File: config.mk
export PLATFORM = asap7
export DESIGN_NAME = mc_controller_hs
export DESIGN_NICKNAME = d
export VERILOG_FILES = /design/src/rtl/mips_mc_pkg.sv /design/src/rtl/mc_aludec.sv /design/src/rtl/mc_controller_hs.sv
export SDC_FILE = /design/constraint.sdc
export NUM_CORES = 1
export LEC_CHECK = 0
export ABC_AREA = 0
export BUFFER_PORTS_ARGS = -buffer_cell BUFx2_ASAP7_75t_R
export CORE_MARGIN = 2
export CORE_UTILIZATION = 55
export CORNER = BC
export CTS_BUF_LIST = BUFx8_ASAP7_75t_R BUFx16f_ASAP7_75t_R
export DETAILED_ROUTE_END_ITERATION = 6
export GPL_TIMING_DRIVEN = 0
export PLACE_DENSITY = 0.87
export SLEW_MARGIN = 5
export SYNTH_ARGS = -nofsm -noshare
export SYNTH_HDL_FRONTEND = slang
export SYNTH_HIERARCHICAL = 1
export SYNTH_MINIMUM_KEEP_SIZE = 0
export SYNTH_SLANG_ARGS = --single-unit
File: constraint.sdc
# times in ps, capacitances in fF
create_clock -name clk -period 290 [get_ports clk]
set_input_delay 0 -clock clk [delete_from_list [all_inputs] [get_ports clk]]
set_output_delay 0 -clock clk [all_outputs]
set_load 0.5 [all_outputs]
File: src/rtl/mips_mc_pkg.sv
// rtl/mips_mc_pkg.sv - shared encodings for the handshaked multicycle MIPS controller
package mips_mc_pkg;

    typedef logic [3:0] state_t;

    localparam state_t S_FETCH  = 4'd0;
    localparam state_t S_DECODE = 4'd1;
    localparam state_t S_MEMADR = 4'd2;
    localparam state_t S_MEMRD  = 4'd3;
    localparam state_t S_MEMWB  = 4'd4;
    localparam state_t S_MEMWR  = 4'd5;
    localparam state_t S_RTEXE  = 4'd6;
    localparam state_t S_RTWB   = 4'd7;
    localparam state_t S_IMMEXE = 4'd8;
    localparam state_t S_IMMWB  = 4'd9;
    localparam state_t S_BRANCH = 4'd10;
    localparam state_t S_JUMP   = 4'd11;
    localparam state_t S_JAL    = 4'd12;
    localparam state_t S_ERROR  = 4'd13;

    localparam logic [5:0] OP_RTYPE = 6'b000000;
    localparam logic [5:0] OP_LW    = 6'b100011;
    localparam logic [5:0] OP_SW    = 6'b101011;
    localparam logic [5:0] OP_BEQ   = 6'b000100;
    localparam logic [5:0] OP_BNE   = 6'b000101;
    localparam logic [5:0] OP_ADDI  = 6'b001000;
    localparam logic [5:0] OP_SLTI  = 6'b001010;
    localparam logic [5:0] OP_ANDI  = 6'b001100;
    localparam logic [5:0] OP_ORI   = 6'b001101;
    localparam logic [5:0] OP_J     = 6'b000010;
    localparam logic [5:0] OP_JAL   = 6'b000011;

    localparam logic [5:0] F_ADD = 6'b100000;
    localparam logic [5:0] F_SUB = 6'b100010;
    localparam logic [5:0] F_AND = 6'b100100;
    localparam logic [5:0] F_OR  = 6'b100101;
    localparam logic [5:0] F_SLT = 6'b101010;

    localparam logic [2:0] ALU_ADD = 3'b010;
    localparam logic [2:0] ALU_SUB = 3'b110;
    localparam logic [2:0] ALU_AND = 3'b000;
    localparam logic [2:0] ALU_OR  = 3'b001;
    localparam logic [2:0] ALU_SLT = 3'b111;

    localparam logic [1:0] REGDST_RT  = 2'b00;
    localparam logic [1:0] REGDST_RD  = 2'b01;
    localparam logic [1:0] REGDST_R31 = 2'b10;

    localparam logic [1:0] M2R_ALU  = 2'b00;
    localparam logic [1:0] M2R_DATA = 2'b01;
    localparam logic [1:0] M2R_PC   = 2'b10;

    localparam logic [1:0] SRCB_B     = 2'b00;
    localparam logic [1:0] SRCB_FOUR  = 2'b01;
    localparam logic [1:0] SRCB_IMM   = 2'b10;
    localparam logic [1:0] SRCB_IMMSH = 2'b11;

    localparam logic [1:0] PCSRC_ALU    = 2'b00;
    localparam logic [1:0] PCSRC_ALUOUT = 2'b01;
    localparam logic [1:0] PCSRC_JUMP   = 2'b10;

    // Which ALU decode applies in the current state.
    typedef enum logic [1:0] {
        ACLS_ADD   = 2'd0,
        ACLS_SUB   = 2'd1,
        ACLS_RTYPE = 2'd2,
        ACLS_IMM   = 2'd3
    } alu_class_t;

    function automatic logic op_is_legal(input logic [5:0] op);
        case (op)
            OP_RTYPE, OP_LW, OP_SW, OP_BEQ, OP_BNE,
            OP_ADDI, OP_SLTI, OP_ANDI, OP_ORI, OP_J, OP_JAL: return 1'b1;
            default: return 1'b0;
        endcase
    endfunction

endpackage

File: src/rtl/mc_aludec.sv
// rtl/mc_aludec.sv - ALU operation select from state class, opcode and funct
module mc_aludec
    import mips_mc_pkg::*;
(
    input  alu_class_t  i_class,
    input  logic [5:0]  i_op,
    input  logic [5:0]  i_funct,
    output logic [2:0]  o_alucontrol,
    output logic        o_funct_illegal
);

    always_comb begin
        o_alucontrol    = ALU_ADD;
        o_funct_illegal = 1'b0;
        case (i_class)
            ACLS_SUB: o_alucontrol = ALU_SUB;
            ACLS_RTYPE: begin
                case (i_funct)
                    F_ADD:   o_alucontrol = ALU_ADD;
                    F_SUB:   o_alucontrol = ALU_SUB;
                    F_AND:   o_alucontrol = ALU_AND;
                    F_OR:    o_alucontrol = ALU_OR;
                    F_SLT:   o_alucontrol = ALU_SLT;
                    default: o_funct_illegal = 1'b1;
                endcase
            end
            ACLS_IMM: begin
                case (i_op)
                    OP_SLTI: o_alucontrol = ALU_SLT;
                    OP_ANDI: o_alucontrol = ALU_AND;
                    OP_ORI:  o_alucontrol = ALU_OR;
                    default: o_alucontrol = ALU_ADD;
                endcase
            end
            default: o_alucontrol = ALU_ADD;
        endcase
    end

endmodule

File: src/rtl/mc_controller_hs.sv
// rtl/mc_controller_hs.sv - multicycle MIPS control FSM with memory handshake,
// bus watchdog and retired-instruction counter
module mc_controller_hs
    import mips_mc_pkg::*;
#(
    parameter int WDOG_CYCLES = 16,
    parameter int CNT_W       = 32
)
(
    input  logic             clk,
    input  logic             reset,
    input  logic [5:0]       op,
    input  logic [5:0]       funct,
    input  logic             zero,
    input  logic             mem_ready,
    output logic             mem_req,
    output logic             memwrite,
    output logic             iord,
    output logic             irwrite,
    output logic             pcen,
    output logic             regwrite,
    output logic [1:0]       regdst,
    output logic [1:0]       memtoreg,
    output logic             alusrca,
    output logic [1:0]       alusrcb,
    output logic             extop,
    output logic [1:0]       pcsrc,
    output logic [2:0]       alucontrol,
    output logic             illegal_op,
    output logic             bus_error,
    output logic [CNT_W-1:0] retired
);

    localparam int WDOG_W = (WDOG_CYCLES > 0) ? $clog2(WDOG_CYCLES + 1) : 1;
    localparam logic [WDOG_W-1:0] WDOG_LAST = WDOG_W'((WDOG_CYCLES > 0) ? WDOG_CYCLES - 1 : 0);

    state_t             r_state;
    logic [WDOG_W-1:0]  r_wdog_cnt;
    logic               r_bus_error;
    logic [CNT_W-1:0]   r_retired;

    state_t             w_next_state;
    logic               w_retire;
    logic               w_pcwrite;
    logic               w_branch;
    logic               w_is_bne;
    logic               w_wait;
    logic               w_expire;
    logic               w_op_legal;
    logic               w_funct_illegal;
    alu_class_t         w_alu_class;

    assign w_is_bne   = (op == OP_BNE);
    assign w_op_legal = op_is_legal(op);
    assign w_wait     = mem_req & ~mem_ready;
    // A ready on the final allowed wait cycle wins over expiry because w_wait is then low.
    assign w_expire   = (WDOG_CYCLES > 0) && w_wait && (r_wdog_cnt == WDOG_LAST);

    assign pcen      = w_pcwrite | (w_branch & (zero ^ w_is_bne));
    assign bus_error = r_bus_error;
    assign retired   = r_retired;

    mc_aludec u_aludec (
        .i_class         (w_alu_class),
        .i_op            (op),
        .i_funct         (funct),
        .o_alucontrol    (alucontrol),
        .o_funct_illegal (w_funct_illegal)
    );

    always_comb begin
        w_next_state = r_state;
        w_retire     = 1'b0;
        case (r_state)
            S_FETCH: begin
                if (mem_ready)     w_next_state = S_DECODE;
                else if (w_expire) w_next_state = S_ERROR;
            end
            S_DECODE: begin
                case (op)
                    OP_RTYPE:                           w_next_state = S_RTEXE;
                    OP_LW, OP_SW:                       w_next_state = S_MEMADR;
                    OP_BEQ, OP_BNE:                     w_next_state = S_BRANCH;
                    OP_ADDI, OP_SLTI, OP_ANDI, OP_ORI:  w_next_state = S_IMMEXE;
                    OP_J:                               w_next_state = S_JUMP;
                    OP_JAL:                             w_next_state = S_JAL;
                    default:                            w_next_state = S_FETCH;
                endcase
            end
            S_MEMADR: w_next_state = (op == OP_LW) ? S_MEMRD : S_MEMWR;
            S_MEMRD: begin
                if (mem_ready)     w_next_state = S_MEMWB;
                else if (w_expire) w_next_state = S_ERROR;
            end
            S_MEMWR: begin
                if (mem_ready) begin
                    w_next_state = S_FETCH;
                    w_retire     = 1'b1;
                end else if (w_expire) begin
                    w_next_state = S_ERROR;
                end
            end
            S_RTEXE:  w_next_state = w_funct_illegal ? S_FETCH : S_RTWB;
            S_IMMEXE: w_next_state = S_IMMWB;
            S_MEMWB, S_RTWB, S_IMMWB, S_BRANCH, S_JUMP, S_JAL: begin
                w_next_state = S_FETCH;
                w_retire     = 1'b1;
            end
            S_ERROR:  w_next_state = S_ERROR;
            default:  w_next_state = S_FETCH;
        endcase
    end

    always_comb begin
        mem_req     = 1'b0;
        memwrite    = 1'b0;
        iord        = 1'b0;
        irwrite     = 1'b0;
        w_pcwrite   = 1'b0;
        w_branch    = 1'b0;
        regwrite    = 1'b0;
        regdst      = REGDST_RT;
        memtoreg    = M2R_ALU;
        alusrca     = 1'b0;
        alusrcb     = SRCB_B;
        extop       = 1'b0;
        pcsrc       = PCSRC_ALU;
        illegal_op  = 1'b0;
        w_alu_class = ACLS_ADD;
        case (r_state)
            S_FETCH: begin
                mem_req   = 1'b1;
                alusrcb   = SRCB_FOUR;
                irwrite   = mem_ready;
                w_pcwrite = mem_ready;
            end
            S_DECODE: begin
                alusrcb    = SRCB_IMMSH;
                illegal_op = ~w_op_legal;
            end
            S_MEMADR: begin
                alusrca = 1'b1;
                alusrcb = SRCB_IMM;
            end
            S_MEMRD: begin
                mem_req = 1'b1;
                iord    = 1'b1;
            end
            S_MEMWB: begin
                regwrite = 1'b1;
                memtoreg = M2R_DATA;
            end
            S_MEMWR: begin
                mem_req  = 1'b1;
                memwrite = 1'b1;
                iord     = 1'b1;
            end
            S_RTEXE: begin
                alusrca     = 1'b1;
                w_alu_class = ACLS_RTYPE;
                illegal_op  = w_funct_illegal;
            end
            S_RTWB: begin
                regwrite = 1'b1;
                regdst   = REGDST_RD;
            end
            S_IMMEXE: begin
                alusrca     = 1'b1;
                alusrcb     = SRCB_IMM;
                w_alu_class = ACLS_IMM;
                extop       = (op == OP_ANDI) || (op == OP_ORI);
            end
            S_IMMWB: regwrite = 1'b1;
            S_BRANCH: begin
                alusrca     = 1'b1;
                w_alu_class = ACLS_SUB;
                w_branch    = 1'b1;
                pcsrc       = PCSRC_ALUOUT;
            end
            S_JUMP: begin
                w_pcwrite = 1'b1;
                pcsrc     = PCSRC_JUMP;
            end
            S_JAL: begin
                // r31 takes the PC that FETCH already advanced by 4.
                w_pcwrite = 1'b1;
                pcsrc     = PCSRC_JUMP;
                regwrite  = 1'b1;
                regdst    = REGDST_R31;
                memtoreg  = M2R_PC;
            end
            default: ;
        endcase
    end

    always_ff @(posedge clk or negedge reset) begin
        if (!reset) begin
            r_state     <= S_FETCH;
            r_wdog_cnt  <= '0;
            r_bus_error <= 1'b0;
            r_retired   <= '0;
        end else begin
            r_state <= w_next_state;
            if ((w_next_state != r_state) || !w_wait)
                r_wdog_cnt <= '0;
            else
                r_wdog_cnt <= r_wdog_cnt + WDOG_W'(1);
            if (w_next_state == S_ERROR)
                r_bus_error <= 1'b1;
            if (w_retire)
                r_retired <= r_retired + CNT_W'(1);
        end
    end

endmodule

==> results of run 1 <==
[cell type report]
class	instances	area, µm²	area share [%]
Multi-Input combinational cell	195	21.9	42.7
Sequential cell	42	15.9	31.0
Timing Repair Buffer	70	5.10	9.93
Inverter	56	2.49	4.85
Tie cell	42	1.84	3.58
Tap cell	62	1.81	3.52
Buffer	14	1.15	2.24
Clock buffer	6	1.05	2.04
Clock inverter	1	0.0729	0.142
[cells in the final DEF (no fill, tap or decap), drive strengths merged, types with 2 or more instances in the layout]
master and count:
BUF 90, INV 57, DFFASRHQN 42, TIEHI 42, XNOR2 30, OR4 22
AND2 18, OR3 18, AND3 15, AO21 13, OR5 11, AND4 11
NOR2 10, OA21 8, OR2 7, OAI21 7, AO221 4, NAND2 4
XOR2 3, AOI21 3, AND5 2, NAND3 2, AO32 2, NOR3 2
[sequential cells by signal (all words and copies together), names as in the netlist]
name        flops
bus_error       1
r_state         4
retired        32
r_wdog_cnt      5
[synthesized netlist by cell type, types with 3 or more instances]
library cell	instances	area (µm²)
INVx1	53	2.32
DFFASRHQNx1	42	15.9
XNOR2x2	20	3.21
OR4x1	19	1.94
AND2x2	17	1.49
AND3x1	15	1.31
AO21x1	13	1.14
OR3x1	12	1.05
OR5x1	11	1.28
AND4x1	10	1.02
NOR2x1	10	0.875
XNOR2x1	10	1.75
BUFx2	9	0.656
OA21x2	8	0.816
OAI21x1	7	0.816
OR2x2	7	0.612
OR3x2	5	0.510
AO221x1	4	0.583
BUFx3	4	0.350
NAND2x1	4	0.350
AOI21x1	3	0.350
INVx2	3	0.175
OR4x2	3	0.350
XOR2x2	3	0.481
[how the worst max path moves through the flow]
stage | startpoint | end | slack, ps
final | r_state[3]$_DFF_PN0_ | bus_error$_DFFE_PN0P_ | 16
after global routing | r_state[3]$_DFF_PN0_ | bus_error$_DFFE_PN0P_ | 9
after CTS | r_state[3]$_DFF_PN0_ | bus_error$_DFFE_PN0P_ | 20
after detailed placement | r_state[3]$_DFF_PN0_ | bus_error$_DFFE_PN0P_ | 21
after global placement | r_state[3]$_DFF_PN0_ | bus_error$_DFFE_PN0P_ | 22
after floorplan | r_state[3]$_DFF_PN0_ | bus_error$_DFFE_PN0P_ | 38
[power breakdown]
part / leakage [nW] / switching [mW] / internal, mW
clock network: 0.962 / 0.0724 / 0.0954
registers: 5.04 / 0.0350 / 0.232
logic: 26.0 / 0.189 / 0.205
[metal layers]
metal | up-vias | global-route usage [%]
M6 | 0 | 0
M3 | 279 | 13.8
M2 | 1736 | 13.6
M1 | 1229 | -
M5 | 0 | 1.83
M4 | 33 | 3.64
M7 | - | 0
[kinds of logic (layout without fill, tap and decap cells)]
| family | Yosys count | after routing | share of synthesized area [%] |
|---|---|---|---|
| DFF | 42 | 42 | 38.3 |
| xor gates and xnor gates | 33 | 33 | 13.1 |
| AOI/OAI and AO/OA | 40 | 40 | 10.7 |
| buffers and inverters | 70 | 147 | 8.78 |
| other | 1 | 42 | 0.105 |
| and+or+nand+nor | 122 | 122 | 29.0 |
[worst max-delay path, delay by kind of cell, from the launching register on]
kind / cells / cell delay (ps)
DFF: 1 / 38
buffers and inverters: 4 / 74
and+or+nand+nor: 3 / 71
AOI/OAI and AO/OA: 3 / 82
[repair_timing]
action	4_1_cts	5_1_grt
hold buffers	2	0
endpoints found under the hold margin	43	0
endpoints found under the setup margin	0	0
==> out/metrics.yaml, run 1 <==
crit_path_max_fanout: 10
setup_viol: 0
clock-sinks: 42
postRouteAntennaNets: 0
pre_cts_slack_ps: 21.2
hold_class: "primary input to async pin"
start_util_pct: 57.8
ys.flop_type: "DFFASRHQNx1"
clkLatencyLatePin_ps: 36
antenna_cells: 0
grt_pass1_vias: 3013
period_minus_slack_ps: 274
timing.setup.tns_ps: 0
path_class: "register to register"
wl_m2_um: 290
critical_path_required_ps: 323
cts-root-buf: "BUFx8"
finalPower_mw: 0.829
worstPathCellList: "BUFx2, BUFx2, INVx1, AND2x2, AO21x1, AND4x2, INVx1, AND3x1, AO221x1, OA33x2"
clk_pin_slew_worst_paths_ps: 12
crit_path_end_kind: "register"
rows: 31
vdd_drop_max_v: 0.00471
critical_path.startpoint_type: "register"
yosys_register_bits: 42
drt_iter0_drc: 87
p_per_area_mw_per_mm2: 16100
cts-buffers-inserted: 5
cts_setup_buffers: 0
pin_count: 69
highest_layer: "M5"
violations: "negative hold slack"
reg2reg_to: "bus_error$_DFFE_PN0P_"
fmax_mhz: 3650
port_buffers: 68
max_stage_delay_ps: 38
holdWs_ps: -3.69
wl_m4_um: 139
hold_viol_final: 5
grt_max_degree: 43
async_flop_share_pct: 100
htreeDepth: 2
route.detailed.wl_per_inst_um: 1.84
drive_gt1_share_pct: 38.3
cts_tree: "done"
report.final.slew_viol_count: 0
nets: 442
leakage_nw: 32.0
grt_pass1_wl_mm: 1.46
worstPathArrival_ps: 307
die_w_um: 12.7
via_per_inst: 6.72
fillers: 388
die_h_um: 12.7
fin_cells: 488
clock_skew_ps: 2.00
crit_slowest_cell: "DFFASRHQNx1"
track_usage_pct: 6.75
r2r-start: "r_state[3]$_DFF_PN0_"
dr.pass1.iters: 4
netlist_area_um2: 41.5
status: "complete, but fails checks"
grt_overflow: 0
yosysWarnings: 33
r2r_slack_ps: 16
vias: 3277
fin_util_pct: 71.5
area_growth_pct: 23.7
postCtsResizedCells: 0
post-route-cell-area_um2: 51.4
wl_m3_um: 442
synth_cell_types: 36
drc: 0
cts_buffer_depth: 2
fp.dieArea_um2: 161
worst_pin_slew_ps: 138
fp.coreArea_um2: 71.9
placed_cell_area_um2: 50.1
slew_headroom_pct: 56.9
cap_violations: 0
rsz0062_at_grt: "no"
synthCells: 308
reg2reg_depth: 10
dp_hpwl_um: 722
drt-total-wl_um: 899
synth_area_per_cell_um2: 0.135
dp_cells: 479
min_period_over_period_pct: 94.5
final.setup.worst_slack_ps: 15.9
ys_seq_area_share_pct: 38.3
gp_congestion: 0.549
Power figures use the tool's default switching activity.
==> inputs of run 2 (changes only) <==
REMOVE_ABC_BUFFERS = 1   (was default)
==> out/metrics.yaml, run 2 (same netlist as run 1, synthesis figures left out) <==
status: "completed"  # was complete, but fails checks
port_buffers: 68  # unchanged
cts_buffer_depth: 2  # unchanged
clock-sinks: 42  # unchanged
crit_path_max_fanout: 18  # was 10
critical_path.startpoint_type: "register"  # unchanged
finalPower_mw: 0.816  # was 0.829 mW
min_period_over_period_pct: 96.4  # was 94.5%
dp_cells: 465  # was 479
max_stage_delay_ps: 85  # was 38 ps
cts-root-buf: "BUFx8"  # unchanged
vias: 3160  # was 3277
final_cell_mix: "71 x BUFx2, 54 x INVx1, 42 x DFFASRHQNx1, 42 x TIEHIx1, 20 x XNOR2x2"  # was 79 x BUFx2, 53 x INVx1, 42 x DFFASRHQNx1, 42 x TIEHIx1, 20 x XNOR2x2
fp.coreArea_um2: 71.9  # unchanged
grt_overflow: 0  # unchanged
drt-total-wl_um: 880  # was 899 µm
clk_pin_slew_worst_paths_ps: 12  # about the same
drive_gt1_share_pct: 37.1  # was 38.3%
grt_pass1_vias: 2895  # was 3013
holdWs_ps: 3.37  # was -3.69 ps
vdd_drop_max_v: 0.00458  # was 0.00471 V
track_usage_pct: 6.39  # was 6.75%
grt_max_degree: 43  # unchanged
clkLatencyLatePin_ps: 37  # was 36 ps
post-route-cell-area_um2: 50.7  # was 51.4 µm²
htreeDepth: 2  # unchanged
drc: 0  # unchanged
r2r_slack_ps: 10  # was 16 ps
hold_viol_final: 0  # was 5
route.detailed.wl_per_inst_um: 1.83  # was 1.84 µm
report.final.slew_viol_count: 0  # unchanged
wl_m2_um: 302  # was 290 µm
largest_reg_flops: 32  # unchanged
wl_m4_um: 133  # was 139 µm
p_per_area_mw_per_mm2: 16100  # about the same
setup_viol: 0  # unchanged
area_growth_pct: 22.1  # was 23.7%
dp_hpwl_um: 681  # was 722 µm
wl_m3_um: 427  # was 442 µm
rows: 31  # unchanged
leakage_nw: 31.3  # was 32.0 nW
rsz0062_at_grt: "no"  # unchanged
path_class: "register to register"  # unchanged
placed_cell_area_um2: 48.9  # was 50.1 µm²
nets: 433  # was 442
start_util_pct: 57.8  # unchanged
grt_pass1_wl_mm: 1.40  # was 1.46 mm
slew_headroom_pct: 56.9  # about the same
worstPathCellList: "INVx1, AND2x2, AO21x1, AND4x2, INVx1, AND3x1, AO221x1, OA33x2"  # was BUFx2, BUFx2, INVx1, AND2x2, AO21x1, AND4x2, INVx1, AND3x1, AO221x1, OA33x2
dr.pass1.iters: 5  # was 4
crit_slowest_cell: "DFFASRHQNx1"  # unchanged
die_h_um: 12.7  # unchanged
timing.setup.tns_ps: 0  # unchanged
gp_congestion: 0.570  # was 0.549
via_per_inst: 6.58  # was 6.72
hold_class: "primary input to register"  # was primary input to async pin
critical_path_required_ps: 322  # was 323 ps
cts_tree: "done"  # unchanged
antenna_cells: 0  # unchanged
mostFrequentLayoutCell: "BUFx2"  # unchanged
period_minus_slack_ps: 280  # was 274 ps
fp.dieArea_um2: 161  # unchanged
cts-buffers-inserted: 5  # unchanged
die_w_um: 12.7  # unchanged
worstPathArrival_ps: 312  # was 307 ps
fillers: 361  # was 388
fmax_mhz: 3580  # was 3650 MHz
postRouteAntennaNets: 0  # unchanged
worst_pin_slew_ps: 138  # about the same
cap_violations: 0  # unchanged
fin_cells: 480  # was 488
crit_path_end_kind: "register"  # unchanged
pin_count: 69  # unchanged
drt_iter0_drc: 104  # was 87
clock_skew_ps: 2.13  # was 2.00 ps
crit_top_cell: "INVx1"
[run 2: metal layers]
| layer | up-vias | track usage (%) | part of all wire (%) |
|---|---|---|---|
| M2 | 1710 | 13.2 | 34 |
| M7 | - | 0 | 0 |
| M3 | 213 | 12.5 | 49 |
| M6 | 0 | 0 | 0 |
| M4 | 25 | 4.10 | 15 |
| M5 | 0 | 1.50 | 1.9 |
| M1 | 1212 | - | - |
[run 2: critical path, delay by kind of cell, from the launching register on]
family / cells / cell delay (ps)
flops: 1 / 85
compound gates: 3 / 82
simple gates: 3 / 73
buf+inv: 2 / 28
[run 2: through the flow]
stage	setup slack [ps]	utilization, %
4_1_cts	4.33	69.8
3_5_place_dp	-19.9	68.1
2_1_floorplan	6.21	-
5_1_grt	4.27	70.6
6_report	10.5	70.6
3_3_place_gp	-20.5	68.1
[run 2: where the power goes]
group / internal [mW] / switching, mW / leakage, nW
combinational: 0.204 / 0.164 / 25.3
sequential: 0.232 / 0.0561 / 5.04
clock: 0.0829 / 0.0764 / 0.892
total: 0.519 / 0.297 / 31.3
[run 2: area by class of cell]
cell class	count	area, µm²	share of cell area (%)
inverters	56	2.49	4.92
clock inverters	3	0.204	0.402
clock buffers	5	0.875	1.72
repair buffers	75	5.64	11.1
flip-flops and latches	42	15.9	31.4
multi-input cells	195	21.9	43.3
tie cells	42	1.84	3.62
well taps	62	1.81	3.56
[run 2: final timing paths]
kind                                           endpoint                    start  cells after the start
worst max-delay path              bus_error$_DFFE_PN0P_     r_state[3]$_DFF_PN0_                      8
worst min-delay path            r_wdog_cnt[0]$_DFF_PN0_                mem_ready                      4
worst max register to register    bus_error$_DFFE_PN0P_     r_state[3]$_DFF_PN0_                      8
worst min register to register  retired[12]$_DFFE_PN0P_  retired[12]$_DFFE_PN0P_                      1
max in group asynchronous        retired[2]$_DFFE_PN0P_                    reset                      3
min in group asynchronous       retired[31]$_DFFE_PN0P_                    reset                      3
[run 2: repair_timing]
| item | CTS | global route |
|---|---|---|
| hold buffers | 2 | 1 |
| endpoints found under the hold margin | 43 | 1 |
| setup endpoints to repair | 24 | 4 |
| setup buffers | 0 | 4 |
| resized for setup | 1 | 0 |
==> inputs of run 3 (changes only) <==
PLACE_DENSITY = 0.81   (was 0.87)
==> out/metrics.yaml, run 3 (same netlist as run 1, synthesis figures left out) <==
clock-sinks: 42  # unchanged
area_growth_pct: 22.4  # was 22.1%
antenna_cells: 0  # unchanged
min_period_over_period_pct: 95.7  # was 96.4%
dp_hpwl_um: 683  # was 681 µm
critical_path.startpoint_type: "register"  # unchanged
reg2reg_to: "bus_error$_DFFE_PN0P_"  # unchanged
cts_tree: "done"  # unchanged
drt_iter0_drc: 95  # was 104
nets: 434  # was 433
port_buffers: 68  # unchanged
worstHoldPathCells: 5  # was 4
grt_pass1_wl_mm: 1.44  # was 1.40 mm
path_class: "register to register"  # unchanged
vdd_drop_max_v: 0.00419  # was 0.00458 V
gp_congestion: 0.566  # was 0.570
finalPower_mw: 0.819  # was 0.816 mW
r2r_slack_ps: 12  # was 10 ps
dr.pass1.iters: 2  # was 5
setup_viol: 0  # unchanged
hold_class: "primary input to register"  # unchanged
pin_count: 69  # unchanged
crit_path_max_fanout: 18  # unchanged
mostFrequentLayoutCell: "BUFx2"  # unchanged
worstPathArrival_ps: 310  # was 312 ps
final.setup.worst_slack_ps: 12.5  # was 10.5 ps
track_usage_pct: 6.57  # was 6.39%
clkLatencyLatePin_ps: 37  # about the same
p_per_area_mw_per_mm2: 16100  # about the same
worst_pin_slew_ps: 141  # was 138 ps
largest_reg_flops: 32  # unchanged
cts_buffer_depth: 2  # unchanged
reg2reg_depth: 8  # unchanged
grt_overflow: 0  # unchanged
crit_path_end_kind: "register"  # unchanged
cts-buffers-inserted: 5  # unchanged
cap_violations: 0  # unchanged
slew_headroom_pct: 55.9  # was 56.9%
die_w_um: 12.7  # unchanged
hold_viol_final: 0  # unchanged
cts-root-buf: "BUFx8"  # unchanged
placed_cell_area_um2: 48.9  # unchanged
leakage_nw: 31.3  # about the same
pre_cts_slack_ps: -21.2  # was -19.9 ps
final_cell_mix: "72 x BUFx2, 53 x INVx1, 42 x DFFASRHQNx1, 42 x TIEHIx1, 20 x XNOR2x2"  # was 71 x BUFx2, 54 x INVx1, 42 x DFFASRHQNx1, 42 x TIEHIx1, 20 x XNOR2x2
report.final.slew_viol_count: 0  # unchanged
die_h_um: 12.7  # unchanged
fin_cells: 481  # was 480
fp.dieArea_um2: 161  # unchanged
post-route-cell-area_um2: 50.8  # was 50.7 µm²
timing.setup.tns_ps: 0  # unchanged
clock_skew_ps: 2.38  # was 2.13 ps
fp.coreArea_um2: 71.9  # unchanged
vias: 3244  # was 3160
postRouteAntennaNets: 0  # unchanged
grt_pass1_vias: 2941  # was 2895
fin_util_pct: 70.7  # was 70.6%
dp_cells: 465  # unchanged
route.detailed.wl_per_inst_um: 1.82  # was 1.83 µm
via_per_inst: 6.74  # was 6.58
rows: 31  # unchanged
worstHoldStart: "op[5]"  # was mem_ready
drc: 0  # unchanged
fillers: 399  # was 361
critical_path_required_ps: 323  # was 322 ps
hold_end: "r_state[3]$_DFF_PN0_"  # was r_wdog_cnt[0]$_DFF_PN0_
htreeDepth: 2  # unchanged
drt-total-wl_um: 874  # was 880 µm
fmax_mhz: 3600  # was 3580 MHz
status: "completed"  # unchanged
start_util_pct: 57.8  # unchanged
drive_gt1_share_pct: 37.5  # was 37.1%
period_minus_slack_ps: 278  # was 280 ps
r2r-start: "r_state[3]$_DFF_PN0_"  # unchanged
clk_pin_slew_worst_paths_ps: 12  # about the same
rsz0062_at_grt: "no"  # unchanged
grt_max_degree: 43  # unchanged
holdWs_ps: 6.98  # was 3.37 ps
-- run 3: worst max-delay path: stages (launching register included) --
cell and delay [ps]:
DFFASRHQNx1 86, INVx1 22, AND2x2 27, AO21x1 30, AND4x2 32, INVx1 6
AND3x1 14, AO221x1 26, OA33x2 26
-- run 3: timing repair --
action	CTS	global route
setup endpoints to repair	22	1
hold buffers	3	1
endpoints found under the hold margin	43	5
gates cloned	0	0
gates resized for setup	1	0
pin swaps	0	0
setup buffers	0	4
-- run 3: worst max-delay path by stage --
stage               depth (start not counted)                      end                  from  slack (ps)
finish                                      8    bus_error$_DFFE_PN0P_  r_state[3]$_DFF_PN0_          12
global route                                8    bus_error$_DFFE_PN0P_  r_state[3]$_DFF_PN0_           4
CTS                                         5  retired[14]$_DFFE_PN0P_  r_state[2]$_DFF_PN0_           6
detailed placement                          5  retired[14]$_DFFE_PN0P_  r_state[2]$_DFF_PN0_         -21
global placement                            5  retired[14]$_DFFE_PN0P_  r_state[2]$_DFF_PN0_         -20
floorplan                                   5  retired[14]$_DFFE_PN0P_  r_state[2]$_DFF_PN0_           6
-- run 3: power breakdown --
group          switching, mW  total, mW  internal, mW
registers             0.0566      0.288         0.231
clock network         0.0804      0.164        0.0839
logic                  0.162      0.366         0.205
-- run 3: area by class of cell --
cell class	instances	area [µm²]	area share, %
multi-input combinational	195	21.9	43.2
sequential	42	15.9	31.3
timing repair buffer	76	5.72	11.2
inverter	56	2.49	4.91
tie	42	1.84	3.61
tap	62	1.81	3.56
clock buffer	5	0.875	1.72
clock inverter	3	0.233	0.459
-- run 3: per-layer routing --
| metal | up-vias | global-route usage (%) | wire length (µm) |
|---|---|---|---|
| M7 | - | 0 | 0 |
| M6 | 0 | 0 | 0 |
| M5 | 0 | 1.85 | 29 |
| M4 | 34 | 3.34 | 108 |
| M3 | 221 | 13.3 | 431 |
| M2 | 1773 | 13.4 | 305 |
| M1 | 1216 | - | - |
